[config.mk]
export PLATFORM = asap7
export DESIGN_NAME = mem_port_arb
export DESIGN_NICKNAME = d
export VERILOG_FILES = /design/src/rtl/mem_port_arb_pkg.sv /design/src/rtl/mem_port_arb_arb_fair2.sv /design/src/rtl/mem_port_arb.sv
export SDC_FILE = /design/constraint.sdc
export NUM_CORES = 1
export LEC_CHECK = 0
export BUFFER_PORTS_ARGS = -buffer_cell BUFx2_ASAP7_75t_R
export CAP_MARGIN = 10
export CELL_PAD_IN_SITES_DETAIL_PLACEMENT = 0
export CELL_PAD_IN_SITES_GLOBAL_PLACEMENT = 1
export CORE_MARGIN = 1
export CORE_UTILIZATION = 25
export CORNER = TC
export CTS_CLUSTER_SIZE = 10
export DETAILED_ROUTE_END_ITERATION = 10
export GPL_TIMING_DRIVEN = 0
export PLACE_DENSITY_LB_ADDON = 0.1
export REMOVE_ABC_BUFFERS = 1
export SLEW_MARGIN = 0
export SYNTH_ARGS = -nofsm -noshare
export SYNTH_HDL_FRONTEND = slang
export SYNTH_SLANG_ARGS = --single-unit
export TNS_END_PERCENT = 100
[constraint.sdc]
# times in ps, capacitances in fF
create_clock -name clk -period 660 [get_ports clk]
set_input_delay 66 -clock clk [delete_from_list [all_inputs] [get_ports clk]]
set_output_delay 66 -clock clk [all_outputs]
set_load 10 [all_outputs]
[src/rtl/mem_port_arb_pkg.sv]
// ---------------------------------------------------------------------------
// mem_port_arb_pkg
//   Shared definitions for the memory port arbiter and the fetch stage.
//   - NOP_INSTR : instruction word returned on a read-data port that does
//                 not own the current memory response (and during reset).
//   - owner_t   : which requester owns the read data coming back from the
//                 single-port synchronous memory one cycle after the access.
//   - next_owner: maps this cycle's grant to the owner of next cycle's mem_q.
// ---------------------------------------------------------------------------
package mem_port_arb_pkg;

  localparam logic [31:0] NOP_INSTR = 32'h3C00_0000;

  typedef enum logic [1:0] {
    OWN_NONE = 2'd0,
    OWN_IF   = 2'd1,
    OWN_DM   = 2'd2
  } owner_t;

  // A data-port write produces no read data, so it leaves the owner at NONE.
  function automatic owner_t next_owner(input logic if_gnt,
                                        input logic dm_gnt,
                                        input logic dm_we);
    owner_t own;
    own = OWN_NONE;
    if (if_gnt) begin
      own = OWN_IF;
    end else if (dm_gnt && !dm_we) begin
      own = OWN_DM;
    end
    return own;
  endfunction

endpackage : mem_port_arb_pkg

[src/rtl/mem_port_arb_arb_fair2.sv]
// ---------------------------------------------------------------------------
// arb_fair2
//   Two-requester arbiter: the data port wins by default, but after DM_MAX
//   consecutive data grants while fetch is waiting, fetch is granted once.
//
//   Ports
//     clk     in   clock, rising edge
//     rst     in   asynchronous reset, active-low
//     if_req  in   fetch request
//     dm_req  in   data-port request
//     if_gnt  out  fetch grant for this cycle (combinational)
//     dm_gnt  out  data-port grant for this cycle (combinational)
// ---------------------------------------------------------------------------
module arb_fair2 #(
  parameter int DM_MAX = 3
) (
  input  logic clk,
  input  logic rst,
  input  logic if_req,
  input  logic dm_req,
  output logic if_gnt,
  output logic dm_gnt
);

  localparam int CNT_W = (DM_MAX < 1) ? 1 : $clog2(DM_MAX + 1);
  localparam logic [CNT_W-1:0] CNT_MAX = CNT_W'(DM_MAX);

  logic [CNT_W-1:0] dm_cnt;
  logic             fetch_due;

  // Fetch has waited through DM_MAX data grants and must go next.
  assign fetch_due = (dm_cnt == CNT_MAX);

  // No grants are issued while reset is held, so the memory outputs stay
  // at their reset values until release.
  assign if_gnt = rst & if_req & (~dm_req | fetch_due);
  assign dm_gnt = rst & dm_req & ~if_gnt;

  // dm_cnt only counts data grants that made fetch wait; it stops at
  // DM_MAX because the next cycle with fetch still waiting grants fetch.
  always_ff @(posedge clk or negedge rst) begin
    if (!rst) begin
      dm_cnt <= '0;
    end else if (!if_req || if_gnt) begin
      dm_cnt <= '0;
    end else if (dm_gnt && (dm_cnt != CNT_MAX)) begin
      dm_cnt <= dm_cnt + CNT_W'(1);
    end
  end

endmodule : arb_fair2

[src/rtl/mem_port_arb.sv]
// ---------------------------------------------------------------------------
// mem_port_arb
//   Shares one single-port synchronous memory between the instruction fetch
//   port and the data port. One access per cycle; the grant is decided
//   combinationally by arb_fair2, the memory address/write/data are muxed
//   from the winner, and the owner of the read is registered so that the
//   memory response (mem_q, one cycle later) is routed to the right port.
//
//   Ports
//     clk, rst            clock (rising edge), async active-low reset
//     if_req, if_addr     fetch read request and word address
//     dm_req, dm_we       data-port request, write enable (1 = write)
//     dm_addr, dm_wdata   data-port word address and write data
//     if_gnt, dm_gnt      combinational grants for this cycle
//     if_stall_o          fetch requested but not granted this cycle
//     if_rvalid, if_rdata fetch read response (NOP when not owner)
//     dm_rvalid, dm_rdata data read response (NOP when not owner)
//     mem_a, mem_w, mem_d memory address, write enable, write data
//     mem_q               memory read data, valid one cycle after mem_a
// ---------------------------------------------------------------------------
module mem_port_arb
  import mem_port_arb_pkg::*;
#(
  parameter int ADDR   = 16,
  parameter int WORD   = 32,
  parameter int DM_MAX = 3
) (
  input  logic            clk,
  input  logic            rst,
  input  logic            if_req,
  input  logic [ADDR-1:0] if_addr,
  input  logic            dm_req,
  input  logic            dm_we,
  input  logic [ADDR-1:0] dm_addr,
  input  logic [WORD-1:0] dm_wdata,
  output logic            if_gnt,
  output logic            dm_gnt,
  output logic            if_rvalid,
  output logic            dm_rvalid,
  output logic [WORD-1:0] if_rdata,
  output logic [WORD-1:0] dm_rdata,
  output logic            if_stall_o,
  output logic [ADDR-1:0] mem_a,
  output logic            mem_w,
  output logic [WORD-1:0] mem_d,
  input  logic [WORD-1:0] mem_q
);

  localparam logic [WORD-1:0] NOP_W = WORD'(NOP_INSTR);

  logic [ADDR-1:0] a_hold;
  logic [WORD-1:0] d_hold;
  owner_t          owner_p1;

  arb_fair2 #(
    .DM_MAX (DM_MAX)
  ) u_arb (
    .clk    (clk),
    .rst    (rst),
    .if_req (if_req),
    .dm_req (dm_req),
    .if_gnt (if_gnt),
    .dm_gnt (dm_gnt)
  );

  assign if_stall_o = if_req & ~if_gnt;

  // ---- stage p0: memory request from the granted port ----
  // mem_d follows the data port whenever it is granted (the memory ignores
  // it on reads); fetch grants and idle cycles keep the last value.
  always_comb begin
    mem_a = a_hold;
    mem_d = d_hold;
    mem_w = 1'b0;
    if (dm_gnt) begin
      mem_a = dm_addr;
      mem_d = dm_wdata;
      mem_w = dm_we;
    end else if (if_gnt) begin
      mem_a = if_addr;
    end
  end

  always_ff @(posedge clk or negedge rst) begin
    if (!rst) begin
      a_hold <= '0;
      d_hold <= '0;
    end else begin
      if (dm_gnt || if_gnt) begin
        a_hold <= mem_a;
      end
      if (dm_gnt) begin
        d_hold <= dm_wdata;
      end
    end
  end

  // ---- stage p1: read owner for the response on mem_q ----
  always_ff @(posedge clk or negedge rst) begin
    if (!rst) begin
      owner_p1 <= OWN_NONE;
    end else begin
      owner_p1 <= next_owner(if_gnt, dm_gnt, dm_we);
    end
  end

  always_comb begin
    if_rvalid = (owner_p1 == OWN_IF);
    dm_rvalid = (owner_p1 == OWN_DM);
    if_rdata  = if_rvalid ? mem_q : NOP_W;
    dm_rdata  = dm_rvalid ? mem_q : NOP_W;
  end

endmodule : mem_port_arb

* Word-level counts from Yosys, hierarchy flattened *
Cells that the tools add are included.

storage, ports and cells
  input port bits = 101
  output and inout bits = 118
  word-level logic and storage cells = 34
  bits in registers = 52

operators by class
  muxes and demuxes = 10
  eq/ne operators = 4
  $add $sub $neg = 1
  bitwise gates (word level) = 8
  reductions and logical operators = 7

operators with widths
  operator                                        count
  two-way mux 32 bit                              3
  two-way mux 16 bit                              2
  two-way mux 2 bit                               4
  AND 1 bit                                       5
  == test 2 bit (second input constant)           2
  adder 2 x 1 -> 2 bit (second input constant)    1
  == test 2 x 1 -> 1 bit (second input constant)  1
  logical AND 1 bit                               2
  logical NOT 1 bit                               2
  logical OR 1 bit                                2
  inequality test 2 bit (second input constant)   1
  NOT 1 bit                                       2
  nonzero test 2 bit                              1
  two-way mux 1 bit                               1
  bitwise OR 1 bit                                1

* Logic depth before layout (Yosys ltp) *
Gate-level depths: netlist (run 1).

  word-level depth = 8
  depth in mapped cells = 7
  mapped depth without buffers = 4

* Cells and area by module *
From an unflattened synthesis (run 1), not the netlist that was laid out.

second synthesis, totals
  cell total of the unflattened synthesis = 312
  area, all modules = 43.784 µm²

modules (own cells, without submodules)
  module        cells an instance  times used  area each (µm²)  seq. area each (µm²)
  mem_port_arb  296                1           41.772           18.954
  arb_fair2     16                 1           2.012            0.758

* Worst setup path after synthesis (run 1) *
Ideal clock, no wire load.

  kind = in2out
  start point = in rst
  end point = out mem_d[14]
  data required time = 594.0 ps
  stages on the path = 6
  arrival = 242.3 ps
  buffers on the path = 3
  slack = 351.7 ps
  path through = BUFx6f AND2x4 BUFx6f BUFx2 OA211x2 AOI21x1

on the way
  longest elaborated chain between the ends = 5
  elaborated cells on any way between the ends = 6
  classes of those cells = mux (1); bitwise (5)

RTL lines
  item                    line                          RTL
  start, declared         mem_port_arb.sv:29            input logic rst,
  AND 1 bit (2 in a row)  mem_port_arb_arb_fair2.sv:36  assign if_gnt = rst & if_req & (~dm_req | fetch_due);
  NOT 1 bit               mem_port_arb_arb_fair2.sv:37  assign dm_gnt = rst & dm_req & ~if_gnt;
  AND 1 bit (*)           mem_port_arb_arb_fair2.sv:37
  two-way mux 32 bit (*)  --
  end, declared           mem_port_arb.sv:45            output logic [WORD-1:0] mem_d,

Mark *: on every way between the ends. The rest lies on a longest branch, timed or not.

* Worst setup path after layout (run 1) *
  start point = reg owner_p1[1]
  end point = out if_rdata[28]

on the way
  longest elaborated chain between the ends = 2

RTL lines
  item                    line                 RTL
  start, declared         mem_port_arb.sv:53   owner_t owner_p1;
  start signal, assigned  mem_port_arb.sv:103  owner_p1 <= next_owner(if_gnt, dm_gnt, dm_we);
  == test 2 x 1 -> 1 bit  mem_port_arb.sv:108  if_rvalid = (owner_p1 == OWN_IF);
  two-way mux 32 bit      mem_port_arb.sv:110  if_rdata = if_rvalid ? mem_q : NOP_W;
  end, declared           mem_port_arb.sv:40   output logic [WORD-1:0] if_rdata,

Every way passes these cells.

==> flow_metrics.tcl, run 1 <==
set metrics [dict create \
    status "finished clean" \
    clockBufferDepth 2 \
    vias 4395 \
    diodes 0 \
    ant_nets 0 \
    holdWs_ps 8.78 \
    synthXorXnorAreaFrac_pct 0 \
    m3_usage_pct 12.8 \
    drive_above_1_share_pct 51.2 \
    grt_max_degree 49 \
    crit_type "flip-flop to primary output" \
    core_area_um2 186 \
    postCtsResizedCells 0 \
    synth_seq_cells 52 \
    avgSynthCellArea_um2 0.134 \
    drt_iter0_drc 89 \
    cts_root_buffer "BUFx4" \
    period_share_pct 81.0 \
    pwr_density_cell_nw_per_um2 4310 \
    worst_pin_slew_ps 238 \
    hold_viol 0 \
    wl_m3_um 646 \
    final_max_slew_viol_count 0 \
    first_global_vias 4368 \
    dp_slack_ps 161 \
    peakVddDrop_mv 1.25 \
    cts_setup_buffers 0 \
    clk_latency_ps 59 \
    die_x_um 15.8 \
    layout_common_cells "218 x BUFx2, 56 x AND3x1, 52 x DFFASRHQNx1, 52 x TIEHIx1, 45 x AOI21x1" \
    synth_fa_ha_area_share_pct 0 \
    gp_congestion 0.537 \
    grtUsageTotal_pct 6.83 \
    num_rows 50 \
    max_freq_mhz 1870 \
    crit_chain "INVx1, OR3x1, BUFx2" \
    synth.distinct_cells 24 \
    initial_utilization_pct 25.6 \
    start_kind "flip-flop" \
    ys_warn_count 1 \
    drc 0 \
    cts_buffers 5 \
    critPathRequiredTime_ps 594 \
    maxCapViolCount 0 \
    die_y_um 15.8 \
    fin_skew_ps 3.42 \
    p_leak_nw 52.8 \
    dpl.hpwl_um 1100 \
    relSlewSlack_pct 25.7 \
    firstDrtPassIters 4 \
    crit_path_end_kind "primary output" \
    grt_util_m4_pct 2.89 \
    cp_slowest_cell "DFFASRHQNx1" \
    final_cells 702 \
    portBuffers 218 \
    use_m2_pct 15.1 \
    path_max_fanout 34 \
    hp-class "input port to asynchronous set/reset pin" \
    die_area_um2 250 \
    wl_m2_um 542 \
    wl_m4_um 187 \
    setup_viol 0 \
    synth_cells 355 \
    clk_pin_slew_ps 32 \
    area.growth.synth_to_final_pct 42.5 \
    fin_nets 702 \
    grt_pass1_wl_um 2200 \
    grt_overflow 0 \
    yosysSeqAreaShare_pct 41.4 \
    fillers 976 \
    final.min_clock_period_ps 535 \
    wl_per_cell_um 2.09 \
    synthSimpleGateAreaFrac_pct 17.7 \
    synth_area_um2 47.7 \
    dp_cells 693 \
    via_per_inst 6.26 \
    grt_busiest_layer "M2" \
    hold_buffers 1 \
    final_common_cell "BUFx2" \
    htreeDepth 2 \
    cpPeakStageDelay_ps 156 \
    rsz0062_at_grt "false" \
    ios 219 \
    finalSetupTns_ps 0 \
    synth_compound_area_share_pct 30.7 \
    cts_tree "built" \
    fin_ws_ps 125 \
    wl_um 1470 \
    cp_data_arrival_time_ps 469 \
    synth_comb_area_leader "compound AO/OA/AOI/OAI gates" \
    cts_sinks 52 \
]
-- metal layers --
layer  part of all wire [%]  vias up
M5                      6.3        0
M3                       44      285
M1                        -     1675
M6                        0        0
M2                       37     2343
M4                       13       92
M7                        0        -
-- state kept, by name, indices dropped and copies added, names as in the netlist --
signal	cells
u_arb.dm_cnt	2
a_hold	16
owner_p1	2
d_hold	32
-- through the flow --
stage | area (um2) | power (mW) | utilization, %
floorplan | 46.8 | 0.203 | -
global placement | 65.6 | 0.241 | 35.3
detailed placement | 67.0 | 0.243 | 36.0
CTS | 67.9 | 0.296 | 36.5
global route | 67.9 | 0.302 | 36.5
finish | 67.9 | 0.293 | 36.5
-- synthesized netlist by cell type --
cell type	number	share of area, %
AND3x1	56	10
DFFASRHQNx1	52	41
AOI21x1	45	11
INVx1	38	3.5
OA211x2	33	8.1
OA21x2	32	6.9
BUFx2	26	4.0
OR3x1	24	4.4
AO21x1	19	3.5
NAND2x1	5	0.92
BUFx3	4	0.73
BUFx6f	4	1.2
AND2x2	3	0.55
AO31x2	2	0.98
BUFx4f	2	0.49
OR2x2	2	0.37
AND2x4	1	0.31
INVx2	1	0.12
INVx3	1	0.15
NOR2x1	1	0.18
NOR3x1	1	0.34
OAI21x1	1	0.24
OR2x6	1	0.37
TIEHIx1	1	0.092
-- final timing paths --
path | cells after the start | slack [ps] | end | startpoint
hold / removal | 2 | 9 | d_hold[31] | rst
setup reg to reg | 6 | 317 | d_hold[26] | u_arb.dm_cnt[0]
min in group clk | 2 | 15 | owner_p1[1] | dm_we
hold reg to reg | 1 | 54 | d_hold[31] | d_hold[31]
setup / recovery | 3 | 125 | if_rdata[28] | owner_p1[1]
max in group asynchronous | 4 | 550 | a_hold[1] | rst
-- logic make-up after synthesis --
group                  Yosys count
flip-flops                      52
other                            1
AO/OA/AOI/OAI                  132
buffers and inverters           76
AND/OR/NAND/NOR                 94
-- critical path: cells and delay by family (launching register included) --
| family | cells | cell delay, ps |
|---|---|---|
| buf+inv | 2 | 183 |
| flops | 1 | 156 |
| simple gates | 1 | 57 |
-- area by class of cell --
class | count | area, um2 | share of cell area, %
multi-input cells | 226 | 23.1 | 33.9
clock buffers | 6 | 0.714 | 1.05
tie cells | 52 | 2.27 | 3.35
flip-flops and latches | 52 | 19.7 | 29.0
well taps | 100 | 2.92 | 4.29
inverters | 40 | 1.79 | 2.64
repair buffers | 224 | 17.3 | 25.5
clock inverters | 2 | 0.160 | 0.236
-- power by group --
| part | total [mW] | switching, mW | internal, mW |
|---|---|---|---|
| Clock | 0.0533 | 0.0317 | 0.0216 |
| Sequential | 0.101 | 0.00730 | 0.0933 |
| Combinational | 0.139 | 0.0934 | 0.0454 |
| Total | 0.293 | 0.132 | 0.160 |
Note: power is estimated with default switching activity, not from simulation.
==> inputs of run 2 (changes only) <==
==> constraint.sdc (replaced) <==
# times in ps, capacitances in fF
create_clock -name clk -period 520 [get_ports clk]
set_input_delay 52 -clock clk [delete_from_list [all_inputs] [get_ports clk]]
set_output_delay 52 -clock clk [all_outputs]
set_load 10 [all_outputs]
==> run 2 against run 1 <==
Against the previous run:
- largest power group unchanged
- utilization is 0.094 points higher
- die area is the same
- sequential cell count is the same
- total power rose by 27%
==> flow_metrics.tcl, run 2 (same netlist as run 1, synthesis figures left out) <==
set metrics [dict create \
    firstDrtPassIters 4 \
    drc 0 \
    largest_reg_flops 32 \
    dpl.hpwl_um 1100 \
    clockBufferDepth 2 \
    wl_m3_um 647 \
    cpPeakStageDelay_ps 81 \
    cp_data_arrival_time_ps 426 \
    layout_common_cells "220 x BUFx2, 56 x AND3x1, 52 x DFFASRHQNx1, 52 x TIEHIx1, 45 x AOI21x1" \
    portBuffers 218 \
    dp_cells 693 \
    power_mw 0.372 \
    rsz0062_at_grt "false" \
    grt_overflow 0 \
    cts_setup_buffers 0 \
    setup_viol 0 \
    top_register "d_hold" \
    largestRegisters "d_hold x32, a_hold x16" \
    cts_root_buffer "BUFx4" \
    critPathBufInv 4 \
    cts_tree "built" \
    htreeDepth 2 \
    fin_nets 704 \
    max_freq_mhz 2090 \
    cpMostUsedCell "BUFx10" \
    final_cells 704 \
    dpl_cell_area_um2 67.0 \
    final_common_cell "BUFx2" \
    maxCapViolCount 0 \
    clk_pin_slew_ps 32 \
    ant_nets 0 \
    die_y_um 15.8 \
    hp-class "input port to asynchronous set/reset pin" \
    wl_per_cell_um 2.09 \
    die_x_um 15.8 \
    cts_buffers 5 \
    r2r_cells 6 \
    initial_utilization_pct 25.6 \
    relSlewSlack_pct 25.8 \
    hold_viol 0 \
    grt_pass1_wl_um 2210 \
    critPathTopFamily "buffers and inverters" \
    crit_path_end_kind "primary output" \
    clk_latency_ps 59 \
    vias 4395 \
    cts_sinks 52 \
    gp_congestion 0.537 \
    ios 219 \
    crit_type "flip-flop to primary output" \
    grtUsageTotal_pct 6.84 \
    final.min_clock_period_ps 478 \
    fin_skew_ps 3.48 \
    path_max_fanout 33 \
    pwr_density_cell_nw_per_um2 5460 \
    wl_um 1470 \
    area.growth.synth_to_final_pct 42.9 \
    cp_slowest_cell "DFFASRHQNx1" \
    num_rows 50 \
    p_leak_nw 53.0 \
    worst_pin_slew_ps 237 \
    peakVddDrop_mv 1.59 \
    wl_m4_um 188 \
    diodes 0 \
    drive_above_1_share_pct 51.7 \
    die_area_um2 250 \
    first_global_vias 4377 \
    drt_iter0_drc 86 \
    wl_m2_um 542 \
    start_kind "flip-flop" \
    worst-path-stages 7 \
    period_share_pct 91.9 \
    fillers 982 \
    status "finished clean" \
    grt_max_degree 49 \
    final_max_slew_viol_count 0 \
    core_area_um2 186 \
    critPathRequiredTime_ps 468 \
    via_per_inst 6.24 \
    crit_chain "OR2x2, OAI21x1, BUFx10, BUFx10, BUFx6f, AOI21x1, BUFx2" \
    final_area_um2 68.1 \
]
[run 2: power breakdown]
group / switching [mW] / internal, mW / leakage [nW] / total (mW)
Combinational: 0.119 / 0.0577 / 42.5 / 0.176
Sequential: 0.00932 / 0.118 / 9.48 / 0.128
Clock: 0.0402 / 0.0274 / 1.08 / 0.0675
[run 2: worst min-delay path: stages]
cell and delay [ps]:
BUFx2 13, BUFx3 18, BUFx2 28
[run 2: routing by layer]
| metal | track usage (%) | part of all wire (%) |
|---|---|---|
| M7 | 0 | 0 |
| M2 | 15.1 | 37 |
| M6 | 0 | 0 |
| M5 | 2.84 | 6.2 |
| M4 | 2.89 | 13 |
| M3 | 12.9 | 44 |
[run 2: repair_timing]
action                                  4_1_cts  5_1_grt
hold buffers                                  3        0
endpoints found under the setup margin        3       33
endpoints found under the hold margin         7        0
resized for setup                             1        1
[run 2: stage by stage]
step	hold WS, ps	util (%)	setup slack [ps]	setup TNS (ps)
floorplan	30.8	-	52.8	0
global placement	55.0	35.3	-88.2	-3771
detailed placement	49.2	36.0	48.8	0
CTS	13.6	36.6	3.33	0
global route	13.3	36.6	17.8	0
finish	15.5	36.6	42.0	0
[run 2: final cells by class]
| cell class | instances | area (um2) | area share (%) |
|---|---|---|---|
| clock inverter | 2 | 0.160 | 0.236 |
| sequential | 52 | 19.7 | 29.0 |
| tap | 100 | 2.92 | 4.28 |
| inverter | 40 | 1.82 | 2.68 |
| clock buffer | 6 | 0.714 | 1.05 |
| multi-input combinational | 226 | 23.1 | 33.9 |
| timing repair buffer | 226 | 17.4 | 25.6 |
| tie | 52 | 2.27 | 3.34 |
[run 2: final timing paths]
check                              endpoint       startpoint  slack, ps
worst max-delay path              mem_d[26]  u_arb.dm_cnt[0]         42
worst min-delay path             d_hold[31]              rst         15
worst max register to register   d_hold[26]  u_arb.dm_cnt[0]        177
worst min register to register   d_hold[31]       d_hold[31]         54
max in group asynchronous         a_hold[0]              rst        440
min in group clk                owner_p1[1]            dm_we         18
